**src/rtl/btn_cmd_conditioner.sv**
```systemverilog
// Pad command conditioner: sync + debounce + rising-edge pulse for rst/stop/start.
// Define BTN_ACTIVE_LOW_EN for active-low pads (inverted before the synchronizer).
module btn_cmd_conditioner #(
    parameter int DEB_W   = 16,
    parameter int DEB_CNT = 50000
) (
    input  logic       clk,
    input  logic       rst_n,
    input  logic       pad_rst_i,
    input  logic       pad_start_i,
    input  logic       pad_stop_i,
    output logic       cnt_rst_o,
    output logic       cnt_start_o,
    output logic       cnt_stop_o,
    output logic [2:0] btn_level_o,
    output logic [2:0] pad_oeb_o
);
    localparam logic [DEB_W-1:0] CNT_LAST = DEB_W'(DEB_CNT - 1);

    // Channel order everywhere: [2] = rst, [1] = stop, [0] = start.
    logic [2:0]            raw;
    logic [2:0]            sync1_q, sync2_q;
    logic [2:0]            lvl_q, lvl_d;
    logic [2:0]            pulse_q, pulse_d;
    logic [2:0]            rise;
    logic [2:0][DEB_W-1:0] cnt_q, cnt_d;

`ifdef BTN_ACTIVE_LOW_EN
    assign raw = ~{pad_rst_i, pad_stop_i, pad_start_i};
`else
    assign raw = {pad_rst_i, pad_stop_i, pad_start_i};
`endif

    always_comb begin
        lvl_d = lvl_q;
        cnt_d = '0;
        rise  = '0;
        for (int i = 0; i < 3; i++) begin
            if (sync2_q[i] != lvl_q[i]) begin
                if (cnt_q[i] == CNT_LAST) begin
                    lvl_d[i] = sync2_q[i];
                    rise[i]  = sync2_q[i];
                end else begin
                    cnt_d[i] = cnt_q[i] + 1'b1;
                end
            end
        end
    end

    // Losing candidates are dropped, never queued.
    always_comb begin
        pulse_d = '0;
        if (rise[2])      pulse_d[2] = 1'b1;
        else if (rise[1]) pulse_d[1] = 1'b1;
        else if (rise[0]) pulse_d[0] = 1'b1;
    end

    always_ff @(posedge clk or negedge rst_n) begin
        if (!rst_n) begin
            sync1_q <= '0;
            sync2_q <= '0;
            lvl_q   <= '0;
            cnt_q   <= '0;
            pulse_q <= '0;
        end else begin
            sync1_q <= raw;
            sync2_q <= sync1_q;
            lvl_q   <= lvl_d;
            cnt_q   <= cnt_d;
            pulse_q <= pulse_d;
        end
    end

    assign cnt_rst_o   = pulse_q[2];
    assign cnt_stop_o  = pulse_q[1];
    assign cnt_start_o = pulse_q[0];
    assign btn_level_o = lvl_q;
    assign pad_oeb_o   = 3'b111;

endmodule
```
**config.mk**
```make
export PLATFORM = ihp-sg13g2
export DESIGN_NAME = btn_cmd_conditioner
export DESIGN_NICKNAME = d
export VERILOG_FILES = /design/src/rtl/btn_cmd_conditioner.sv
export SDC_FILE = /design/constraint.sdc
export NUM_CORES = 1
export LEC_CHECK = 0
export BUFFER_PORTS_ARGS = -buffer_cell sg13g2_buf_2
export CELL_PAD_IN_SITES_DETAIL_PLACEMENT = 0
export CELL_PAD_IN_SITES_GLOBAL_PLACEMENT = 1
export CORE_ASPECT_RATIO = 0.6
export CORE_UTILIZATION = 40
export DETAILED_ROUTE_END_ITERATION = 8
export PLACE_DENSITY = 0.66
export SLEW_MARGIN = 10
export SYNTH_ARGS = -nofsm -noshare
export SYNTH_HDL_FRONTEND = slang
export SYNTH_SLANG_ARGS = --single-unit
```
**constraint.sdc**
```tcl
create_clock -name clk -period 1.5 [get_ports clk]
set_input_delay 0.225 -clock clk [delete_from_list [all_inputs] [get_ports clk]]
set_output_delay 0.225 -clock clk [all_outputs]
set_load 0.01 [all_outputs]
```
**ihp-sg13g2_excerpts/config.mk**
```make
# Excerpt of ihp-sg13g2/config.mk
# The design's config.mk overrides what is set with ?=.
export DONT_USE_CELLS += \
sg13g2_lgcp_1 \
sg13g2_sighold \
sg13g2_slgcp_1 \
sg13g2_dfrbp_2
export CORE_MARGIN ?= 17.5
export PLACE_DENSITY ?= 0.65
export MIN_ROUTING_LAYER    ?= Metal2
export MAX_ROUTING_LAYER    ?= Metal5
```
**ihp-sg13g2_excerpts/tech.lef**
```lef
# Excerpt of ihp-sg13g2/lef/sg13g2_tech.lef
LAYER Metal2
  TYPE ROUTING ;
  DIRECTION VERTICAL ;
  PITCH 0.48 ;
  WIDTH 0.20 ;
END Metal2
LAYER Metal3
  TYPE ROUTING ;
  DIRECTION HORIZONTAL ;
  PITCH 0.42 ;
  WIDTH 0.20 ;
END Metal3
LAYER Metal4
  TYPE ROUTING ;
  DIRECTION VERTICAL ;
  PITCH 0.48 ;
  WIDTH 0.20 ;
END Metal4
LAYER Metal5
  TYPE ROUTING ;
  DIRECTION HORIZONTAL ;
  PITCH 0.42 ;
  WIDTH 0.20 ;
END Metal5
# Excerpt of ihp-sg13g2/lef/sg13g2_stdcell.lef
SITE CoreSite
  CLASS CORE ;
  SIZE 0.48 BY 3.78 ;
END CoreSite
```
**ihp-sg13g2_excerpts/setRC.tcl**
```tcl
# Excerpt of ihp-sg13g2/setRC.tcl
# Resistance in kohm and capacitance in pF, per um of wire. Final timing uses extracted values instead.
set_layer_rc -layer Metal2 -resistance 2.53519E-03 -capacitance 1.69121E-04
set_layer_rc -layer Metal3 -resistance 1.54329E-03 -capacitance 1.82832E-04
set_layer_rc -layer Metal4 -resistance 6.31424E-04 -capacitance 1.66454E-04
set_layer_rc -layer Metal5 -resistance 6.84051E-04 -capacitance 8.57431E-05
set_wire_rc -signal -resistance 2.07259E-03 -capacitance 1.73072E-04
set_wire_rc -clock -resistance 2.48603E-03 -capacitance 1.44812E-04
```
**ihp-sg13g2_excerpts/cells.lib**
```liberty
/* Excerpt of the cell library that the flow read, with its values unchanged. Cells: for some kinds
   of gate, the type with the most instances after synthesis of run 1. Some cells of the worst setup
   path after layout of run 1 are included. Some of that path's arcs have their delay table, with
   only the index points near the path's slews and loads. Further tables are examples, with their
   first few index points only. Other cells, attributes and tables are omitted. */
/* ihp-sg13g2/lib/sg13g2_stdcell_typ_1p20V_25C.lib */
library (sg13g2_stdcell_typ_1p20V_25C) {
  delay_model : table_lookup;
  capacitive_load_unit (1,pf);
  leakage_power_unit : "1pW";
  time_unit : "1ns";
  voltage_unit : "1V";
  nom_temperature : 25;
  nom_voltage : 1.2;
  operating_conditions (sg13g2_stdcell_typ_1p20V_25C) {
    process : 1;
    temperature : 25;
    voltage : 1.2;
  }
  power_lut_template (POWER_7x7ds1) {
    variable_1 : input_transition_time;
    variable_2 : total_output_net_capacitance;
  }
  lu_table_template (TIMING_DELAY_7x7ds1) {
    variable_1 : input_net_transition;
    variable_2 : total_output_net_capacitance;
  }
  power_lut_template (passive_POWER_7x1ds1) {
    variable_1 : input_transition_time;
  }
  cell (sg13g2_and4_1) {
    area : 14.5152;
    pin (X) {
      direction : "output";
      function : "(A*B*C*D)";
      timing () {
        related_pin : "B";
        timing_sense : positive_unate;
        timing_type : combinational;
        cell_rise (TIMING_DELAY_7x7ds1) {
          index_1 ("0.0966, 0.174");
          index_2 ("0.001, 0.0234, 0.039");
          values ( \
            "0.157046, 0.240545, 0.285983", \
            "0.18056, 0.26552, 0.311143" \
          );
        }
      }
    }
    pin (A) {
      direction : "input";
      capacitance : 0.00236977;
    }
    pin (B) {
      direction : "input";
      capacitance : 0.00249579;
    }
    pin (C) {
      direction : "input";
      capacitance : 0.00249119;
    }
    pin (D) {
      direction : "input";
      capacitance : 0.00249915;
    }
  }
  cell (sg13g2_dfrbpq_1) {
    area : 48.9888;
    cell_leakage_power : 510.516;
    pin (Q) {
      direction : "output";
      function : "IQ";
      timing () {
        related_pin : "CLK";
        timing_sense : non_unate;
        timing_type : rising_edge;
        cell_rise (TIMING_DELAY_7x7ds1) {
          index_1 ("0.0186, 0.0966");
          index_2 ("0.001, 0.0234, 0.039, 0.0648");
          values ( \
            "0.156312, 0.221556, 0.264872, 0.336742", \
            "0.193883, 0.259702, 0.303134, 0.374646" \
          );
        }
      }
    }
    pin (CLK) {
      direction : "input";
      capacitance : 0.00276968;
      internal_power () {
        rise_power (passive_POWER_7x1ds1) {
          index_1 ("0.0186, 0.0966, 0.174");
          values ( \
            "0.0110468, 0.0106605, 0.0106869" \
          );
        }
      }
    }
    pin (D) {
      direction : "input";
      capacitance : 0.00141962;
    }
    pin (RESET_B) {
      direction : "input";
      capacitance : 0.00508666;
    }
    ff (IQ,IQN) {
      clear : "RESET_B'";
      clocked_on : "CLK";
      next_state : "D";
    }
  }
  cell (sg13g2_nand4_1) {
    area : 10.8864;
    pin (Y) {
      direction : "output";
      function : "!(A*B*C*D)";
      timing () {
        related_pin : "C";
        timing_sense : negative_unate;
        timing_type : combinational;
        cell_fall (TIMING_DELAY_7x7ds1) {
          index_1 ("0.0186, 0.0966, 0.174");
          index_2 ("0.001, 0.0234");
          values ( \
            "0.0791897, 0.257114", \
            "0.10484, 0.287102", \
            "0.122763, 0.31317" \
          );
        }
      }
    }
    pin (A) {
      direction : "input";
      capacitance : 0.00287103;
    }
    pin (B) {
      direction : "input";
      capacitance : 0.00301034;
    }
    pin (C) {
      direction : "input";
      capacitance : 0.00302907;
    }
    pin (D) {
      direction : "input";
      capacitance : 0.00299934;
    }
  }
  cell (sg13g2_nor2_1) {
    area : 7.2576;
    cell_leakage_power : 82.9235;
    pin (Y) {
      direction : "output";
      function : "!(A+B)";
      timing () {
        related_pin : "A";
        timing_sense : negative_unate;
        timing_type : combinational;
        cell_fall (TIMING_DELAY_7x7ds1) {
          index_1 ("0.174, 0.3294");
          index_2 ("0.001, 0.0234");
          values ( \
            "0.0665129, 0.158645", \
            "0.0866908, 0.21205" \
          );
        }
      }
    }
    pin (A) {
      direction : "input";
      capacitance : 0.00304068;
    }
    pin (B) {
      direction : "input";
      capacitance : 0.00291906;
    }
  }
  cell (sg13g2_o21ai_1) {
    area : 9.072;
    pin (Y) {
      direction : "output";
      function : "!((A1+A2)*B1)";
      timing () {
        related_pin : "A1";
        timing_sense : negative_unate;
        timing_type : combinational;
        cell_rise (TIMING_DELAY_7x7ds1) {
          index_1 ("0.174, 0.3294, 0.6408");
          index_2 ("0.0234, 0.039");
          values ( \
            "0.283765, 0.391799", \
            "0.334521, 0.447091", \
            "0.419033, 0.545726" \
          );
        }
      }
    }
    pin (A1) {
      direction : "input";
      capacitance : 0.00337155;
    }
    pin (A2) {
      direction : "input";
      capacitance : 0.0033406;
    }
    pin (B1) {
      direction : "input";
      capacitance : 0.00320963;
    }
  }
  cell (sg13g2_xnor2_1) {
    area : 14.5152;
    cell_leakage_power : 194.767;
    pin (Y) {
      direction : "output";
      function : "!(A^B)";
      internal_power () {
        related_pin : "B";
        rise_power (POWER_7x7ds1) {
          index_1 ("0.0186, 0.0966, 0.174");
          index_2 ("0.001, 0.0234, 0.039");
          values ( \
            "0.00795466, 0.0079216, 0.00774113", \
            "0.00761747, 0.00777512, 0.00773681", \
            "0.00762305, 0.00778906, 0.00773407" \
          );
        }
      }
    }
    pin (A) {
      direction : "input";
      capacitance : 0.00562179;
    }
    pin (B) {
      direction : "input";
      capacitance : 0.00508831;
    }
  }
}
```
* After elaboration in Yosys (flattened, before gate mapping) *
Index checks and enable logic that the tools add are counted.

storage, ports and cells
  bits of input ports = 5
  word-level logic and storage cells = 38
  flip-flop bits (word level) = 60

operators by class
  mux-type cells = 17
  eq/ne operators = 6
  add/subtract/negate cells = 3
  reduce and logical (&&, ||, !) cells = 3

operators with widths
  cell                                            number
  2-to-1 mux 16 bit                               6
  adder 16 x 1 -> 16 bit (second input constant)  3
  equality test 16 bit (second input constant)    3
  2-to-1 mux 1 bit                                10
  AND reduction 2 bit                             3
  inequality test 1 bit                           3
  2-to-1 mux 2 bit                                1

* Longest topological paths before layout *
Gate-level depths: netlist of run 1.

  depth after elaboration = 6
  gate-level depth with buffers = 5
  mapped depth without buffers = 4

* Worst setup path after synthesis of run 1 *
OpenSTA, ideal clock, no wires.

  path kind = reg-to-reg
  start point = register cnt_q[32] in the netlist's numbering
  end point = register cnt_q[36] in the netlist's numbering
  path buffers = 1
  data arrival time = 0.957 ns
  required time = 1.371 ns
  stages on the path, launching flop included = 6
  slack = 0.414 ns
  period minus slack after synthesis = 1.086 ns
  library setup time = 0.129 ns
  path through = dfrbpq_1 > and4_1 > buf_8 > nand4_1 > o21ai_1 > nor2_1

RTL lines
  item                      line  RTL
  start: declaration        26    logic [2:0][DEB_W-1:0] cnt_q, cnt_d;
  start signal: assignment  69    cnt_q <= cnt_d;

* Cells and area after synthesis of run 1, for the excerpt's cell types *
instances and area
  library cell                   number  area (µm²)
  dfrbpq_1                       60      2,939.3
  nor2_1                         56      406.4
  xnor2_1                        30      435.5
  nand4_1                        18      196.0
  and4_1                         4       58.1
  o21ai_1                        4       36.3
  types not in the excerpt (19)  109     1,095.9
  total                          281     5,167.4

* Worst setup path after layout of run 1, arc by arc *
With extracted wires. A load is pins plus wire; the timer also models wire resistance, so a delay can differ from the table's value at that load.

launch
  path kind = reg-to-reg
  launch clock arrival = 0.2859 ns

arcs
  library cell  pins      edge in and out  input wire delay (ns)  input transition (ns)  output load (pF)  arc delay (ns)
  dfrbpq_1      CLK to Q  rise to rise     0.0000                 0.0257                 0.0284            0.2387
  and4_1        B to X    rise to rise     0.0002                 0.1206                 0.0097            0.1967
  nand4_1       C to Y    rise to fall     0.0002                 0.0631                 0.0195            0.2426
  o21ai_1       A1 to Y   fall to rise     0.0003                 0.2426                 0.0237            0.3078
  nor2_1        A to Y    rise to fall     0.0001                 0.2717                 0.0026            0.0874

at the end point
  data arrival time = 1.3599 ns
  required time = 1.6613 ns
  slack = 0.3014 ns

==> run metrics, run 1 <==
Hold Path Origin=pad_rst_i; CTS Buf Count=17; flops & latches, synth=60; Flop pwr share=0.496; Mapped Area=0.005167 mm^2; Initial Utilization=0.4244; largest family of logic cells by synthesized area=simple AND/OR/NAND/NOR gates; count of different cell masters after synthesis=25; compound-cell area share of the yosys netlist=0.01299; Setup Total Neg Slack=0 ps; routed length per instance=between 20 and 25 um; Via Count=2026; worst-skew pair later-pin latency=slightly below 300 ps; Sw Ratio=0.1451; R2R setup slack=300 ps; global-route wire length before repair=approximately 13 mm; maximum VDD drop=about 16000 uV; CP Capture Type=register; floorplan core area=between 0.01 and 0.015 mm^2; Setup Buffers After CTS=0; ratio of cells with drive above 1 in the final layout=0.09375; GRT Util Overall=0.04984; vias in the first global route=between 2k and 2.5k; initial antenna violation count=0; worst reg2reg path endpoint=cnt_q[38]; Leak=418.4 nW; fin. max-slew vios=0; tapcell count=0; placed insts=299; Post-synth top flop=dfrbpq_1; internal power=3.811 mW; fmax=between 800 and 900 MHz; GP Congestion=0.4602; Diodes inserted=0; most common cell after layout, fill and taps aside=dfrbpq_1; power after layout=4.459 mW; Mapped Cells=281; Ports=14; max-cap violation count=0; row count=22; vias per std cell=about 6.3; Simple-Gate Fraction of Synth Area=0.2433; yosys warns=1; RSZ-0062 raised after global routing=no; Port Buffers=10; final worst path period share=0.7990; normalized max-slew margin=0.8513; clk sinks=60; Avg Synthesized Cell Area=18.39 um^2; Final Non-Filler Cells=between 300 and 400; Clock transition at path regs=roughly 30 ps; CP required=between 1500 and 2000 ps; CTS Hold Bufs=0; worst slew pin tran=372.9 ps; Detail Placement HPWL=5.534 mm; worst reg2reg path startpoint=cnt_q[32]; post-cts resize count=0; Total Wirelength=~7.5 mm; router iterations before antenna repair=4; Die Wd=approximately 180 um; total gr overflow=0; max-fanout violation count=1; most frequent cells in the layout=dfrbpq_1, nor2_1, xnor2_1, nor4_1; Final Setup Violations=0; die height=123.0 um; skew final=about 4.3 ps; worst-path fanout max=6; failing checks=max-fanout violations; largest net degree at the start of global routing=17; drt drc=0; footprint of the multi-input gates=roughly 0.0020 mm^2; mux share of post-synthesis cell area=0.01053; class of the worst hold path=input port to register; Fin. Hold Viols=0; sequential share of the synthesized area=0.5688; WS Path Type=register to register; Die ar.=0.02236 mm^2; XOR/XNOR Fraction of Synth Area=0.1292; Max Root-Sink Buffers=2; fin crit period=between 1000 and 1500 ps; CP arrival=1360 ps; WHS Path Cells=1; Comb pwr share=0.014; P_sw=between 600 and 700 uW; # fillers=676; nets@finish=323; CTS tree=done; Worst Setup EP=cnt_q[38]; H-tree levels=4; DRT iter0 DRCs=62; Worst Setup SP=cnt_q[32]; Util after Layout=0.4988; startpoint types=register; antenna-violating nets left=0; r2r worst-path depth=4; Root Buffer=buf_8; status=finished, violations left; P per Cell Area=734.2 mW/mm^2; area grow syn2layout=17.52%; clock network fraction of total power=0.490; Sequential Area=0.002939 mm^2
==> registers in the layout, summed over array words and instances, names as in the netlist <==
name	flops
cnt_q	48
sync2_q	3
pulse_q	3
btn_level_o	3
sync1_q	3
==> synthesized netlist by cell type (2+ instances only) <==
| cell | instances | area share |
|---|---|---|
| a21oi_1 | 2 | 0.0035 |
| mux2_1 | 3 | 0.011 |
| nand4_1 | 18 | 0.038 |
| buf_1 | 12 | 0.017 |
| xnor2_1 | 30 | 0.084 |
| xor2_1 | 16 | 0.045 |
| and4_1 | 4 | 0.011 |
| nor3_1 | 5 | 0.0088 |
| nand2b_1 | 2 | 0.0035 |
| inv_1 | 10 | 0.011 |
| and2_1 | 4 | 0.0070 |
| nor4_1 | 19 | 0.040 |
| dfrbpq_1 | 60 | 0.57 |
| and3_1 | 2 | 0.0049 |
| nand2_1 | 11 | 0.015 |
| o21ai_1 | 4 | 0.0070 |
| nor2_1 | 56 | 0.079 |
| nand3_1 | 16 | 0.028 |
==> layout make-up <==
type	count	share of cell area
timing repair buffer	30	0.03944
clock buffer	17	0.1234
inverter	10	0.008963
clock inverter	4	0.003585
tie	3	0.003585
multi-input combinational	196	0.3370
sequential	60	0.4840
==> routing by layer <==
| metal | routed length [um] | share of wire | vias up | GRT usage |
|---|---|---|---|---|
| Metal1 | - | - | 1076 | - |
| Metal2 | 3212 | 0.43 | 935 | 0.09776 |
| Metal3 | 4223 | 0.56 | 15 | 0.1003 |
| Metal4 | 53 | 0.0071 | 0 | 0 |
| Metal5 | 0 | 0 | - | 0 |
==> power by group through the flow <==
stage                     sequential [mW]  clock, mW  combinational [mW]
after global routing                 2.21       2.28              0.0737
final                                2.21       2.18              0.0641
after detailed placement             2.23          0              0.0650
after CTS                            2.21       2.22              0.0654
after floorplan                      2.22          0              0.0299
after global placement               2.23          0              0.0657
==> how the worst min path moves through the flow <==
stage / slack [ps] / to
after global routing: 4 / sync1_q[2]
final: 30 / sync1_q[2]
after CTS: 10 / sync1_q[2]
after floorplan: 180 / sync2_q[0]
after detailed placement: 190 / sync2_q[2]
after global placement: 190 / sync2_q[2]
==> worst max-delay path: stages, from the launching register on <==
cell      delay, ps
dfrbpq_1        240
and4_1          200
nand4_1         240
o21ai_1         310
nor2_1           90
==> kinds of logic (layout without fill, tap and decap cells) <==
logic type	count (synthesis)	after routing
AO/OA/AOI/OAI	7	7
XOR/XNOR	46	46
buffers and inverters	24	61
flip-flops	60	60
multiplexers	3	3
other	1	3
AND/OR/NAND/NOR	140	140
==> metrics by stage <==
stage,setup WS [ps],hold WS [ps],instance area (um^2)
floorplan,414.2,183.6,5182
global placement,310.7,185.2,5302
detailed placement,300.8,186.2,5302
CTS,307.9,13.48,6073
global route,182.2,3.521,6073
finish,301.4,25.58,6073
No activity file was read; power rests on OpenSTA's default activity.
==> run 2, diff against run 1 <==
--- a/config.mk
+++ b/config.mk
@@ -11,7 +11,7 @@
 export CORE_ASPECT_RATIO = 0.6
 export CORE_UTILIZATION = 40
 export DETAILED_ROUTE_END_ITERATION = 8
-export PLACE_DENSITY = 0.66
+export PLACE_DENSITY = 0.68
 export SLEW_MARGIN = 10
 export SYNTH_ARGS = -nofsm -noshare
 export SYNTH_HDL_FRONTEND = slang
==> constraint.sdc (replaced) <==
create_clock -name clk -period 1 [get_ports clk]
set_input_delay 0.15 -clock clk [delete_from_list [all_inputs] [get_ports clk]]
set_output_delay 0.15 -clock clk [all_outputs]
set_load 0.01 [all_outputs]
==> run metrics, run 2 (synthesized netlist as in run 1, its figures left out) <==
Diodes inserted=0 (unchanged); GRT Util Overall=0.05411 (+0.004277); Leak=373.5 nW (-11%); initial antenna violation count=0 (unchanged); worst-skew pair later-pin latency=290 ps (about the same); Ports=14 (unchanged); number of flip-flops in the largest register=48 (unchanged); row count=22 (unchanged); DRT iter0 DRCs=93 (+50%); CP Capture Type=register; max-fanout violation count=1 (unchanged); startpoint types=register; antenna-violating nets left=0 (unchanged); Setup Total Neg Slack=-85.40 ps (-85.40 ps); vias in the first global route=2381 (+10%); CP max-delay cell=and4_1; skew final=7.690 ps (+3.403 ps); ratio of cells with drive above 1 in the final layout=0.2240 (+0.1302); floorplan core area=0.01217 mm^2 (unchanged); nets@finish=377 (+17%); Die Wd=181.7 um (unchanged); CTS Buf Count=17 (unchanged); Fin. Hold Viols=0 (unchanged); Die ar.=0.02236 mm^2 (unchanged); die height=123.0 um (unchanged); vias per std cell=5.901 (-6.8%); Detail Placement HPWL=5.940 mm (+7.3%); # fillers=652 (-3.6%); WS Path Type=register to register; Biggest register=cnt_q; footprint of the multi-input gates=0.002232 mm^2 (+9.0%); Sequential Area=0.002956 mm^2 (+0.56%); Initial Utilization=0.4244 (unchanged); fin. max-slew vios=0 (unchanged); Via Count=2266 (+12%); class of the worst hold path=input port to asynchronous set/reset pin; Port Buffers=10 (unchanged); placed insts=336 (+12%); CP required=1170 ps (-490 ps); Final Non-Filler Cells=384 (+20%); router iterations before antenna repair=4 (unchanged); final worst path period share=1.028 (+0.2289); worst-path fanout max=3 (-3); most frequent cells in the layout=nor2_1, buf_1, dfrbpq_1, xnor2_1, buf_2; crit path cell chain=and4_1 -> nand4_1 -> buf_2 -> nor4_2 -> nor2b_1; drt drc=0 (unchanged); final worst slack=-27.95 ps (-329.4 ps); fmax=972.8 MHz (+17%); Util after Layout=0.5666 (+0.06781); P per Cell Area=1001 mW/mm^2 (+36%); total gr overflow=0 (unchanged); GP Congestion=0.4668 (+1.4%); worst slew pin tran=231.4 ps (-141.5 ps); routed length per instance=23.05 um (-1.5%); Max Root-Sink Buffers=2 (unchanged); worst stage delay on the critical path=200 ps (-110 ps); tapcell count=0 (unchanged); status=finished, violations left; area grow syn2layout=33.50%; Final Setup Violations=6 (+6); normalized max-slew margin=0.9077 (+0.05643); failing checks=max-fanout violations, negative setup slack; global-route wire length before repair=13.74 mm (+8.2%); H-tree levels=4 (unchanged); Clock transition at path regs=30 ps (about the same); Total Wirelength=8.851 mm (+18%); fin crit period=1028 ps (-170.6 ps); max-cap violation count=0 (unchanged); largest net degree at the start of global routing=17 (unchanged); CP arrival=1200 ps (-160 ps); RSZ-0062 raised after global routing=yes; Root Buffer=buf_8; clk sinks=60 (unchanged); hold_ws=114.1 ps (+88.54 ps); CTS tree=done; maximum VDD drop=15140 uV (-3.0%)
[run 2: cell count changes in the layout (fill, tap and decap cells not counted), sizes merged]
| cell | before | now |
|---|---|---|
| buf | 47 | 108 |
| dlygate4sd3 | 0 | 3 |
[run 2: report_power, final]
group | total, mW | internal, mW | switching [mW]
combinational | 0.151 | 0.0651 | 0.0859
clock | 3.44 | 2.51 | 0.931
sequential | 3.31 | 3.29 | 0.0193
total | 6.91 | 5.87 | 1.04
[run 2: what timing repair did]
item,in CTS,in global routing
endpoints found under the hold margin,3,0
gates resized for setup,6,25
setup buffers,1,13
setup endpoints to repair,15,34
hold buffers,3,0
pin swaps,4,15
[run 2: path summary, 6_finish.rpt]
kind | startpoint | endpoint | slack (ps) | depth (start not counted)
hold reg to reg | sync1_q[0] | sync2_q[0] | 200 | 0
setup / recovery | cnt_q[17] | pulse_q[1] | -30 | 5
max in group asynchronous | rst_n | cnt_q[2] | 590 | 2
min in group clk | sync1_q[0] | sync2_q[0] | 200 | 0
hold / removal | rst_n | cnt_q[0] | 110 | 1
setup reg to reg | cnt_q[17] | pulse_q[1] | -30 | 5
[run 2: area by class of cell]
class | instances | share of cell area
clock buffers | 27 | 0.1191
tie cells | 3 | 0.003156
inverters | 10 | 0.007891
repair buffers | 84 | 0.1147
multi-input cells | 196 | 0.3235
clock inverters | 4 | 0.003156
flip-flops and latches | 60 | 0.4285
[run 2: layer usage]
layer / track usage / part of all wire / wire [um] / vias to the layer above
Metal5: 0 / 0 / 0 / -
Metal2: 0.1164 / 0.49 / 4354 / 1053
Metal4: 0 / 0.0089 / 79 / 0
Metal3: 0.1011 / 0.50 / 4417 / 21
Metal1: - / - / - / 1192
[run 2: worst max-delay path: cells and delay by family, from the launching register on]
family,cells,cell delay [ps]
buffers and inverters,1,120
DFF,1,190
and+or+nand+nor,4,600
[run 2: metrics by stage]
stage                     setup slack (ps)  instance area [um^2]  total power [mW]
final                               -27.95                  6898             6.906
after detailed placement            -30.93                  5681             3.470
after global placement              -70.83                  5681             3.469
after floorplan                     -14.67                  5206             3.385
after CTS                           -21.38                  6595             6.940
after global routing                -116.5                  6898             7.093
